==> src/rtl/scan_test_sequencer.sv <==
// Scan-test sequencer for a multi-chain scan DUT.
// Streams (N+1)*CHAIN_LEN stimulus/expect beats. Shift-in of pattern k overlaps
// shift-out of pattern k-1. A single capture cycle separates groups.
// Miscompares are counted with saturation and collected in a sticky per-chain map.
// Optional feature macro: SCAN_SEQ_FIRST_FAIL_EN records the pattern index and
// bit position of the first miscompare in a session.
module scan_test_sequencer #(
  parameter int NUM_CHAINS = 7,
  parameter int CHAIN_LEN  = 32,
  parameter int PCNT_W     = 16
) (
  input  logic                         CK,
  input  logic                         RST,
  input  logic                         start,
  input  logic                         abort,
  input  logic [PCNT_W-1:0]            num_patterns,
  input  logic                         pat_valid,
  output logic                         pat_ready,
  input  logic [NUM_CHAINS-1:0]        pat_si,
  input  logic [NUM_CHAINS-1:0]        pat_exp,
  input  logic [NUM_CHAINS-1:0]        pat_mask,
  output logic                         scan_en,
  output logic                         test_en,
  output logic                         chain_ce,
  output logic [NUM_CHAINS-1:0]        si,
  input  logic [NUM_CHAINS-1:0]        so,
  output logic                         busy,
  output logic                         done,
  output logic [PCNT_W-1:0]            fail_cnt,
  output logic [NUM_CHAINS-1:0]        fail_chain_map,
  output logic [PCNT_W-1:0]            first_fail_pat,
  output logic [$clog2(CHAIN_LEN)-1:0] first_fail_bit
);

  localparam int BIT_W = $clog2(CHAIN_LEN);

  typedef enum logic [1:0] {IDLE, SHIFT, CAPTURE, DONE} state_t;

  state_t                  state;
  logic [PCNT_W-1:0]       n_lat;
  logic [PCNT_W-1:0]       grp;
  logic [BIT_W-1:0]        bit_cnt;
  logic                    accept;
  logic                    final_grp;
  logic                    last_bit;
  logic                    compare;
  logic [NUM_CHAINS-1:0]   mism;

  // Pin-level decode of the state register; abort blocks acceptance and
  // freezes the DUT clock in the cycle it is raised.
  always_comb begin
    final_grp = (grp == n_lat);
    last_bit  = (bit_cnt == BIT_W'(CHAIN_LEN - 1));
    pat_ready = (state == SHIFT) && !abort;
    accept    = pat_ready && pat_valid;
    scan_en   = (state == SHIFT);
    chain_ce  = !abort && (((state == SHIFT) && pat_valid) || (state == CAPTURE));
    test_en   = (state == SHIFT) || (state == CAPTURE);
    busy      = test_en;
    done      = (state == DONE);
    si        = ((state == SHIFT) && !final_grp) ? pat_si : '0;
    mism      = (so ^ pat_exp) & ~pat_mask;
    compare   = accept && (grp != '0) && (mism != '0);
  end

  // Session FSM with group/bit counters and miscompare accumulation.
  always_ff @(posedge CK or posedge RST) begin
    if (RST) begin
      state          <= IDLE;
      n_lat          <= '0;
      grp            <= '0;
      bit_cnt        <= '0;
      fail_cnt       <= '0;
      fail_chain_map <= '0;
    end else if (abort && (state != IDLE)) begin
      state <= IDLE;
    end else begin
      case (state)
        IDLE: begin
          if (start) begin
            fail_cnt       <= '0;
            fail_chain_map <= '0;
            n_lat          <= num_patterns;
            grp            <= '0;
            bit_cnt        <= '0;
            state          <= (num_patterns == '0) ? DONE : SHIFT;
          end
        end
        SHIFT: begin
          if (compare) begin
            if (fail_cnt != '1) fail_cnt <= fail_cnt + 1'b1;
            fail_chain_map <= fail_chain_map | mism;
          end
          if (accept) begin
            if (last_bit) begin
              bit_cnt <= '0;
              if (final_grp) begin
                state <= DONE;
              end else begin
                grp   <= grp + 1'b1;
                state <= CAPTURE;
              end
            end else begin
              bit_cnt <= bit_cnt + 1'b1;
            end
          end
        end
        CAPTURE: state <= SHIFT;
        DONE:    state <= IDLE;
        default: state <= IDLE;
      endcase
    end
  end

`ifdef SCAN_SEQ_FIRST_FAIL_EN
  logic ff_seen;

  // Capture the location of the first miscompare; grp-1 is the pattern being unloaded.
  always_ff @(posedge CK or posedge RST) begin
    if (RST) begin
      ff_seen        <= 1'b0;
      first_fail_pat <= '0;
      first_fail_bit <= '0;
    end else if ((state == IDLE) && start) begin
      ff_seen        <= 1'b0;
      first_fail_pat <= '0;
      first_fail_bit <= '0;
    end else if (compare && !ff_seen) begin
      ff_seen        <= 1'b1;
      first_fail_pat <= grp - 1'b1;
      first_fail_bit <= bit_cnt;
    end
  end
`else
  assign first_fail_pat = '0;
  assign first_fail_bit = '0;
`endif

endmodule
==> config.mk <==
export PLATFORM = asap7
export DESIGN_NAME = scan_test_sequencer
export DESIGN_NICKNAME = d
export VERILOG_FILES = /design/src/rtl/scan_test_sequencer.sv
export SDC_FILE = /design/constraint.sdc
export NUM_CORES = 1
export LEC_CHECK = 0
export ABC_AREA = 1
export ABC_CLOCK_PERIOD_IN_PS = 451
export BUFFER_PORTS_ARGS = -buffer_cell BUFx4_ASAP7_75t_R
export CAP_MARGIN = 20
export CORE_UTILIZATION = 45
export CORNER = TC
export CTS_BUF_LIST = BUFx16f_ASAP7_75t_R
export DETAILED_ROUTE_END_ITERATION = 10
export GPL_ROUTABILITY_DRIVEN = 1
export PLACE_DENSITY = 0.65
export SLEW_MARGIN = 0
export SYNTH_ARGS = -nofsm -noshare
export SYNTH_HDL_FRONTEND = slang
export SYNTH_SLANG_ARGS = --single-unit
==> constraint.sdc <==
# times in ps, capacitances in fF
create_clock -name CK -period 451 [get_ports CK]
set_input_delay 45.1 -clock CK [delete_from_list [all_inputs] [get_ports CK]]
set_output_delay 45.1 -clock CK [all_outputs]
set_load 5 [all_outputs]
==> impl_metrics.ini, run 1 <==
[setup_path]
path_class = reg2out
worstSetupStartpointType = flip-flop
endpoint_kind = output port
critPathArrivalTime_ps = 364
rrSetupSlack_ps = 81
crit_fanout = 8
cp_data_required_time_ps = 406

[global_route]
grt_pass1_vias = 4786
grt_util_all_layers_pct = 8.35
grt_max_degree = 43
overflow = 0
grt_pass1_wl_um = 2240

[place]
pre_cts_ws_ps = 80.6
port_buffers = 84
dpl.cell_count = 762
dp_hpwl_um = 1070
gp_congestion = 0.553

[timing]
worst_pin_slew_ps = 199
postLayoutSetupSlackWorst_ps = 41.9
fin_crit_ps = 409
drv_slew = 0
finClkSkew_ps = 4.45
min_period_over_period_pct = 90.7
rsz0062_at_grt = no
hold_slack_ps = 27.0
fmax_mhz = 2440
setup_viol = 0
hold_violations = 0
max-slew-margin-rel_pct = 37.7
fin_setup_tns_ps = 0

[floorplanning]
fp.dieW_um = 14.4
die_y_um = 14.4
core_um2 = 150
fp.dieArea_um2 = 206
ios = 106
num_rows = 45
floorplan.initialDensity_pct = 46.0

[layout]
nNetsFinal = 732
layout_common_cells = 84 x BUFx4, 77 x NAND2x1, 68 x NOR2x1, 64 x INVx1
multi_input_area_um2 = 38.8
seq_area_um2 = 23.5
final_layout_size_suffix_gt1_share_pct = 24.3
num_antenna_cells = 0
n_fill_cell = 854
area_growth_pct = 22.3
final_common_cell = BUFx4
final_cells = 776

[clock_network]
cts_buffers = 9
clk_pin_slew_ps = 10
cts_tree = built
worstSkewPairLatency_ps = 48
cts-root-buf = BUFx16f
clock-sinks = 62
ctsResizeCount = 0
postCtsSetupBuffers = 0
cts_hold_buf = 0
h-tree-depth = 3
clockBufferDepth = 2

[run]
maxCapViolations = 0

[pwr]
power_uw = 1040
vdd_drop_max_mv = 3.80
power_density_mw_per_mm2 = 12400
p_leak_uw = 0.0615

[detailed_routing]
finalWirelength_um = 1350
wl_m2_um = 510
route.m3.wl_um = 666
wl_m4_um = 113
drcViolationCount = 0
wl_per_cell_um = 1.74
avgViaCountPerCell = 6.25
drt_iter0_drc = 77
detail_route.first_pass.iterations = 3
postRouteAntennaNets = 0
via_count = 4851

[worst_hold_path]
min_path_type = in2reg

[synth]
syn_inst = 541
synth_area_um2 = 68.8
syn_avg_cell_area_um2 = 0.127
ys_warn_count = 1
synthArstFlopShare_pct = 100
synth.ff_latch_count = 62
synth_flop_cell = DFFASRHQNx1
synthDistinctLibCells = 32
seq_area_frac_synth_pct = 34.2

[run_status]
status = complete, no violations
[worst max-delay path, stage by stage, from the launching register on]
cell         delay (ps)
DFFASRHQNx1          91
XNOR2x1              38
NAND2x1              14
NOR2x1               14
NAND2x1              11
NOR2x1               37
NOR2x1               44
AND2x2               33
BUFx4                30
[worst paths after layout]
kind | start | end | depth (start not counted)
worst max-delay path | grp[2] | si[5] | 8
worst min-delay path | num_patterns[14] | n_lat[14] | 2
worst max register to register | state[1] | grp[6] | 10
worst min register to register | bit_cnt[3] | bit_cnt[3] | 1
max in group asynchronous | RST | fail_cnt[0] | 3
min in group asynchronous | RST | fail_chain_map[3] | 2
[cells by family after synthesis]
logic type	synth area share, %
AND/OR/NAND/NOR	34.2
other	0.127
buffers and inverters	9.30
AO/OA/AOI/OAI	17.2
flip-flops	34.2
XOR/XNOR	5.00
[metrics by stage]
stage	util, %	area [um2]
4_1_cts	56.2	84.1
5_1_grt	56.2	84.1
6_report	56.2	84.1
3_3_place_gp	54.1	80.9
3_5_place_dp	54.1	80.9
2_1_floorplan	-	72.3
[Yosys cell counts (2+ instances only)]
cell         number  area share, %
INVx1            63            4.0
NOR3x1            3           0.70
NAND3x1          17            4.0
DFFASRHQNx1      62             34
NAND3x2           2           0.85
OA21x2            6           0.89
NOR2x2            3           0.64
BUFx3             6           0.76
OAI21x1          38            6.4
AND3x1           22            2.8
BUFx2            34            3.6
OR2x2             9            1.1
AND2x2           15            1.9
XNOR2x2          12            2.8
AO21x1           26            3.3
AOI21x1          35            5.9
OR4x1             9            1.3
NOR2x1           68            8.6
XOR2x2            4           0.93
AOI22x1           2           0.42
INVx3             2           0.21
BUFx6f            3           0.64
NAND2x1          77            9.8
XNOR2x1           5            1.3
OR3x1             6           0.76
NAND2x2           6            1.3
[where the power goes]
part / internal, uW / total (uW) / switching, uW
sequential: 209 / 276 / 67.0
clock: 139 / 211 / 72.6
combinational: 226 / 554 / 328
[layer usage]
| metal | vias to the layer above | track usage (%) | share of wire (%) |
|---|---|---|---|
| M1 | 1886 | - | - |
| M2 | 2660 | 18.2 | 38 |
| M3 | 239 | 16.3 | 49 |
| M4 | 66 | 3.14 | 8.4 |
| M5 | 0 | 3.19 | 4.4 |
| M6 | 0 | 0 | 0 |
| M7 | - | 0 | 0 |
[layout make-up]
class                           count  share of cell area (%)
Multi-Input combinational cell    368                    46.1
Sequential cell                    62                    27.9
Timing Repair Buffer               93                    11.2
Tie cell                           83                    4.32
Inverter                           66                    3.54
Clock buffer                        9                    3.43
Tap cell                           90                    3.12
Clock inverter                      5                   0.329
[state kept, by name, indices dropped and copies added, names as in the netlist]
name and count:
fail_cnt 16, grp 16, n_lat 16, fail_chain_map 7, bit_cnt 5, state 2
Note: power is estimated with default switching activity, not from simulation.
==> run 2: changes to the inputs <==
ABC_AREA = unset   (was 1)
PLACE_DENSITY = 0.67   (was 0.65)
==> run 2 against run 1 <==
  * Critical path depth shrank 2
  * Global-route usage rose by 0.21 points
  * Flip-flop and latch count stayed put
  * Die area shrank 15%
  * Register-to-register slack worse by 16 ps
  * Via count down 11%
  * Hold slack better by 2.6 ps
  * Total power shrank 50%
  * Synthesized cell count down 25%
  * Sequential power decreased by 44%
  * Critical endpoint is now si[1]
==> impl_metrics.ini, run 2 <==
[pwr]
p_leak_uw = 0.0553
swShare_pct = 33.2
power.clock.fraction_pct = 41.8
p_seq_share_pct = 30.1
power_uw = 517
p_int_uw = 345
power_density_mw_per_mm2 = 7230
combPwrFrac_pct = 28.1
switchingPower_uw = 172
vdd_drop_max_mv = 4.48

[timing]
setup_viol = 0
fin_setup_tns_ps = 0
max-slew-margin-rel_pct = 33.4
worst_pin_slew_ps = 213
drv_slew = 0
rsz0062_at_grt = no
fmax_mhz = 2380
hold_violations = 0
finClkSkew_ps = 3.08
fin_crit_ps = 421
min_period_over_period_pct = 93.4
hold_slack_ps = 29.6

[global_route]
grt_max_degree = 63
grt_pass1_vias = 3899
overflow = 0
grt_pass1_wl_um = 1930
grt_util_all_layers_pct = 8.55

[detailed_routing]
drcViolationCount = 0
drt_iter0_drc = 140
avgViaCountPerCell = 6.86
wl_m4_um = 114
wl_m2_um = 482
route.m3.wl_um = 543
detail_route.first_pass.iterations = 3
via_count = 4317
postRouteAntennaNets = 0
finalWirelength_um = 1200
wl_per_cell_um = 1.90

[setup_path]
path_class = reg2out
r2r_start = state[1]
critPathArrivalTime_ps = 376
rrSetupSlack_ps = 66
endpoint_kind = output port
crit_fanout = 9
startpoint = grp[1]
worstSetupStartpointType = flip-flop
cp_data_required_time_ps = 406
rr_endpoint = fail_cnt[14]
reg2reg_depth = 6

[synth]
syn_inst = 405
synth_flop_cell = DFFASRHQNx1
syn_avg_cell_area_um2 = 0.140
synth_area_leaders = DFFASRHQNx1 41%, XOR2x2 6.2%, BUFx2 4.9%
synthDistinctLibCells = 36
synthArstFlopShare_pct = 100
ys_warn_count = 1
synth.ff_latch_count = 62
yosysTopAreaCellShare_pct = 41.4
synthTopCellsByCount = 62 x DFFASRHQNx1, 48 x INVx1, 38 x BUFx2, 25 x AND3x1, 24 x OA21x2
yosysMostFrequentCell = DFFASRHQNx1
synth_area_um2 = 56.7
synth_top_cell_by_area = DFFASRHQNx1
seq_area_frac_synth_pct = 41.4

[floorplanning]
core_um2 = 124
die_y_um = 13.2
fp.dieArea_um2 = 175
num_rows = 41
floorplan.initialDensity_pct = 45.8
ios = 106
fp.dieW_um = 13.2

[layout]
num_antenna_cells = 0
largest_registers = fail_cnt x16, grp x16, n_lat x16
fin_area_um2 = 71.5
fin_util_pct = 57.8
area_growth_pct = 26.1
layout_common_cells = 84 x BUFx4, 62 x DFFASRHQNx1, 62 x TIEHIx1, 48 x INVx1, 25 x AND3x1
final_common_cell = BUFx4
nNetsFinal = 591
final_layout_size_suffix_gt1_share_pct = 34.0

[clock_network]
cts_hold_buf = 0
ctsResizeCount = 0
cts_tree = built
worstSkewPairLatency_ps = 47
h-tree-depth = 3
cts-root-buf = BUFx16f
clock-sinks = 62
cts_buffers = 9
clockBufferDepth = 2
clk_pin_slew_ps = 10
postCtsSetupBuffers = 0

[run_status]
status = complete, no violations

[place]
port_buffers = 84
dp_hpwl_um = 896
place_area_um2 = 68.2
gp_congestion = 0.562

[run]
maxCapViolations = 0

[worst_hold_path]
min_path_type = in2reg
hp-start = pat_mask[3]
holdPathEnd = fail_chain_map[3]
holdPathStages = 3
-- run 2: routing by layer --
metal  share of wire [%]  track usage (%)  up-vias
M2                    40             21.2     2400
M1                     -                -     1580
M6                     0                0        0
M7                     0                0        -
M3                    45             15.1      275
M5                   4.7             3.59        0
M4                   9.5             2.79       62
-- run 2: power by group through the flow --
stage               Combinational [uW]  Clock (uW)  Sequential [uW]
finish                             145         216              155
global route                       152         224              157
CTS                                146         217              155
detailed placement                 145           0              157
global placement                   145           0              157
floorplan                          125           0              149
-- run 2: critical path, cell delays in order, from the launching register on --
cell and delay (ps):
DFFASRHQNx1 83, XOR2x2 40, OR4x1 36, OR5x1 65, OA21x2 48, AND2x2 25
BUFx4 30
-- run 2: cells by family after synthesis --
family                 after synthesis  share of synthesized area, %
AO/OA/AOI/OAI                       99                          20.7
XOR/XNOR                            25                          7.07
buffers and inverters               91                          9.61
flip-flops                          62                          41.4
other                                2                         0.154
AND/OR/NAND/NOR                    126                          21.1
-- run 2: final cells by class --
| type | count | area (um2) |
|---|---|---|
| tie cells | 83 | 3.63 |
| fillers | 700 | 52.2 |
| well taps | 82 | 2.39 |
| clock inverters | 7 | 0.408 |
| inverters | 48 | 2.11 |
| repair buffers | 88 | 8.92 |
| clock buffers | 9 | 2.89 |
| multi-input cells | 250 | 27.7 |
| flip-flops and latches | 62 | 23.5 |
-- run 2: how the worst max path moves through the flow --
stage,endpoint,slack (ps),depth (start not counted)
floorplan,grp[14],110,8
global placement,fail_cnt[5],71,6
detailed placement,fail_cnt[11],71,6
CTS,si[1],30,6
global route,si[2],20,6
finish,si[1],30,6
-- run 2: per-stage QoR --
step,cells,setup WS [ps]
floorplan,486,110
global placement,613,70.9
detailed placement,613,70.8
CTS,629,30.3
global route,629,20.2
finish,629,30.0
==> run 3: changes to the inputs <==
CELL_PAD_IN_SITES_DETAIL_PLACEMENT = 1   (was unset)
CELL_PAD_IN_SITES_GLOBAL_PLACEMENT = 2   (was unset)
CORE_UTILIZATION = 36   (was 45)
CTS_CLUSTER_SIZE = 16   (was unset)
PLACE_DENSITY = 0.8   (was 0.67)
==> run 3 against run 2 <==
  * Routed wire length increased by 9.0%
  * Highest routed layer unchanged
  * Cell count increased by 1.6%
  * Non-clock buffer count increased by 1
  * Die area increased by 21%
  * Combinational power about the same
  * Design area increased by 0.49%
  * Critical endpoint is now si[3]
  * Total power decreased by 0.13%
  * Hold slack got worse by 0.38 ps
==> impl_metrics.ini, run 3 (synthesis results as in run 2) <==
[run_status]
status = complete, no violations

[place]
gp_congestion = 0.556
dp_hpwl_um = 1020
dpl.cell_count = 624
port_buffers = 84

[clock_network]
ctsResizeCount = 0
worstSkewPairLatency_ps = 47
cts_buffers = 9
clk_pin_slew_ps = 10
cts_tree = built
postCtsSetupBuffers = 0
cts-root-buf = BUFx16f
clock-sinks = 62
cts_hold_buf = 0
h-tree-depth = 3
clockBufferDepth = 2

[layout]
num_antenna_cells = 0
largest_registers = fail_cnt x16, grp x16, n_lat x16
nNetsFinal = 592
n_fill_cell = 1014
final_common_cell = BUFx4
fin_util_pct = 46.4
area_growth_pct = 26.7
final_cells = 639
final_layout_size_suffix_gt1_share_pct = 33.8
layout_common_cells = 84 x BUFx4, 62 x DFFASRHQNx1, 62 x TIEHIx1, 49 x INVx1, 25 x AND3x1

[floorplanning]
core_um2 = 155
floorplan.initialDensity_pct = 36.6
fp.dieW_um = 14.6
die_y_um = 14.6
num_rows = 46
fp.dieArea_um2 = 212
ios = 106

[worst_hold_path]
min_path_type = in2reg
hp-start = pat_mask[3]

[setup_path]
worstSetupStartpointType = flip-flop
startpoint = grp[6]
slowest_delay_ps = 84
critPathArrivalTime_ps = 380
slowest_stage = DFFASRHQNx1
crit_family = simple AND/OR/NAND/NOR gates
crit_fanout = 9
endpoint_kind = output port
cp_cell_sequence = XOR2x2 -> OR4x1 -> OR5x1 -> OA21x2 -> AND2x2 -> BUFx4
rrSetupSlack_ps = 77
r2r_start = state[1]
path_class = reg2out
cp_data_required_time_ps = 406
worst-path-buf-inv = 1

[timing]
fin_crit_ps = 425
drv_slew = 0
setup_viol = 0
finClkSkew_ps = 3.27
rsz0062_at_grt = no
fmax_mhz = 2350
worst_pin_slew_ps = 186
max-slew-margin-rel_pct = 41.9
fin_setup_tns_ps = 0
min_period_over_period_pct = 94.2
hold_violations = 0

[detailed_routing]
wl_per_cell_um = 2.04
detail_route.first_pass.iterations = 3
avgViaCountPerCell = 6.58
drt_iter0_drc = 94
postRouteAntennaNets = 0
finalWirelength_um = 1300
drcViolationCount = 0
via_count = 4207

[global_route]
overflow = 0
grt_max_degree = 41
grt_util_all_layers_pct = 7.73
grt_pass1_wl_um = 2070
grt_pass1_vias = 4083

[run]
maxCapViolations = 0

[pwr]
p_leak_uw = 0.0555
vdd_drop_max_mv = 2.11
power_density_mw_per_mm2 = 7180
[run 3: changes by cell type in the layout (fill, tap and decap cells not counted)]
cell / change
INVx3: -1
BUFx3: +1
INVx4: +2
INVx2: -3
INVx1: +1
[run 3: area by class of cell]
type                            count  area (um2)  area share, %
Clock inverter                      6       0.379          0.527
Tie cell                           83        3.63           5.05
Sequential cell                    62        23.5           32.7
Clock buffer                        9        2.89           4.02
Tap cell                           92        2.68           3.73
Timing Repair Buffer               89        9.01           12.5
Multi-Input combinational cell    250        27.7           38.5
Inverter                           48        2.11           2.94
[run 3: final timing paths]
path                       cells after the start           endpoint
setup / recovery                               6              si[3]
hold / removal                                 3  fail_chain_map[3]
setup reg to reg                               6         bit_cnt[3]
hold reg to reg                                1  fail_chain_map[3]
max in group asynchronous                      3          n_lat[14]
min in group asynchronous                      2             grp[5]
[run 3: layer usage]
layer  global-route usage [%]  vias to the layer above  routed length (um)
M1                          -                     1580                   -
M2                       17.9                     2354                 541
M3                       14.4                      216                 600
M4                       2.63                       57                 106
M5                       3.13                        0                  55
M6                          0                        0                   0
M7                          0                        -                   0
[run 3: worst register-to-register path: cells and delay by family (launching register included)]
| family | cells | stage delay, ps |
|---|---|---|
| flops | 1 | 84 |
| compound gates | 1 | 58 |
| buf+inv | 2 | 101 |
| simple gates | 2 | 78 |
| xor+xnor | 1 | 35 |
[run 3: metrics by stage]
| step | hold slack (ps) | area (um2) | setup slack, ps | total power [uW] |
|---|---|---|---|---|
| global placement | 56.7 | 68.6 | 81.3 | 303 |
| CTS | 26.5 | 71.9 | 26.8 | 520 |
| floorplan | 54.6 | 60.3 | 110 | 274 |
| detailed placement | 58.0 | 68.6 | 78.9 | 305 |
| global route | 28.2 | 71.9 | 16.1 | 534 |
| finish | 29.2 | 71.9 | 26.3 | 516 |
[run 3: power by group]
part           switching, uW  internal (uW)
Sequential              20.3            135
Combinational           77.2           70.0
Clock                   73.3            140
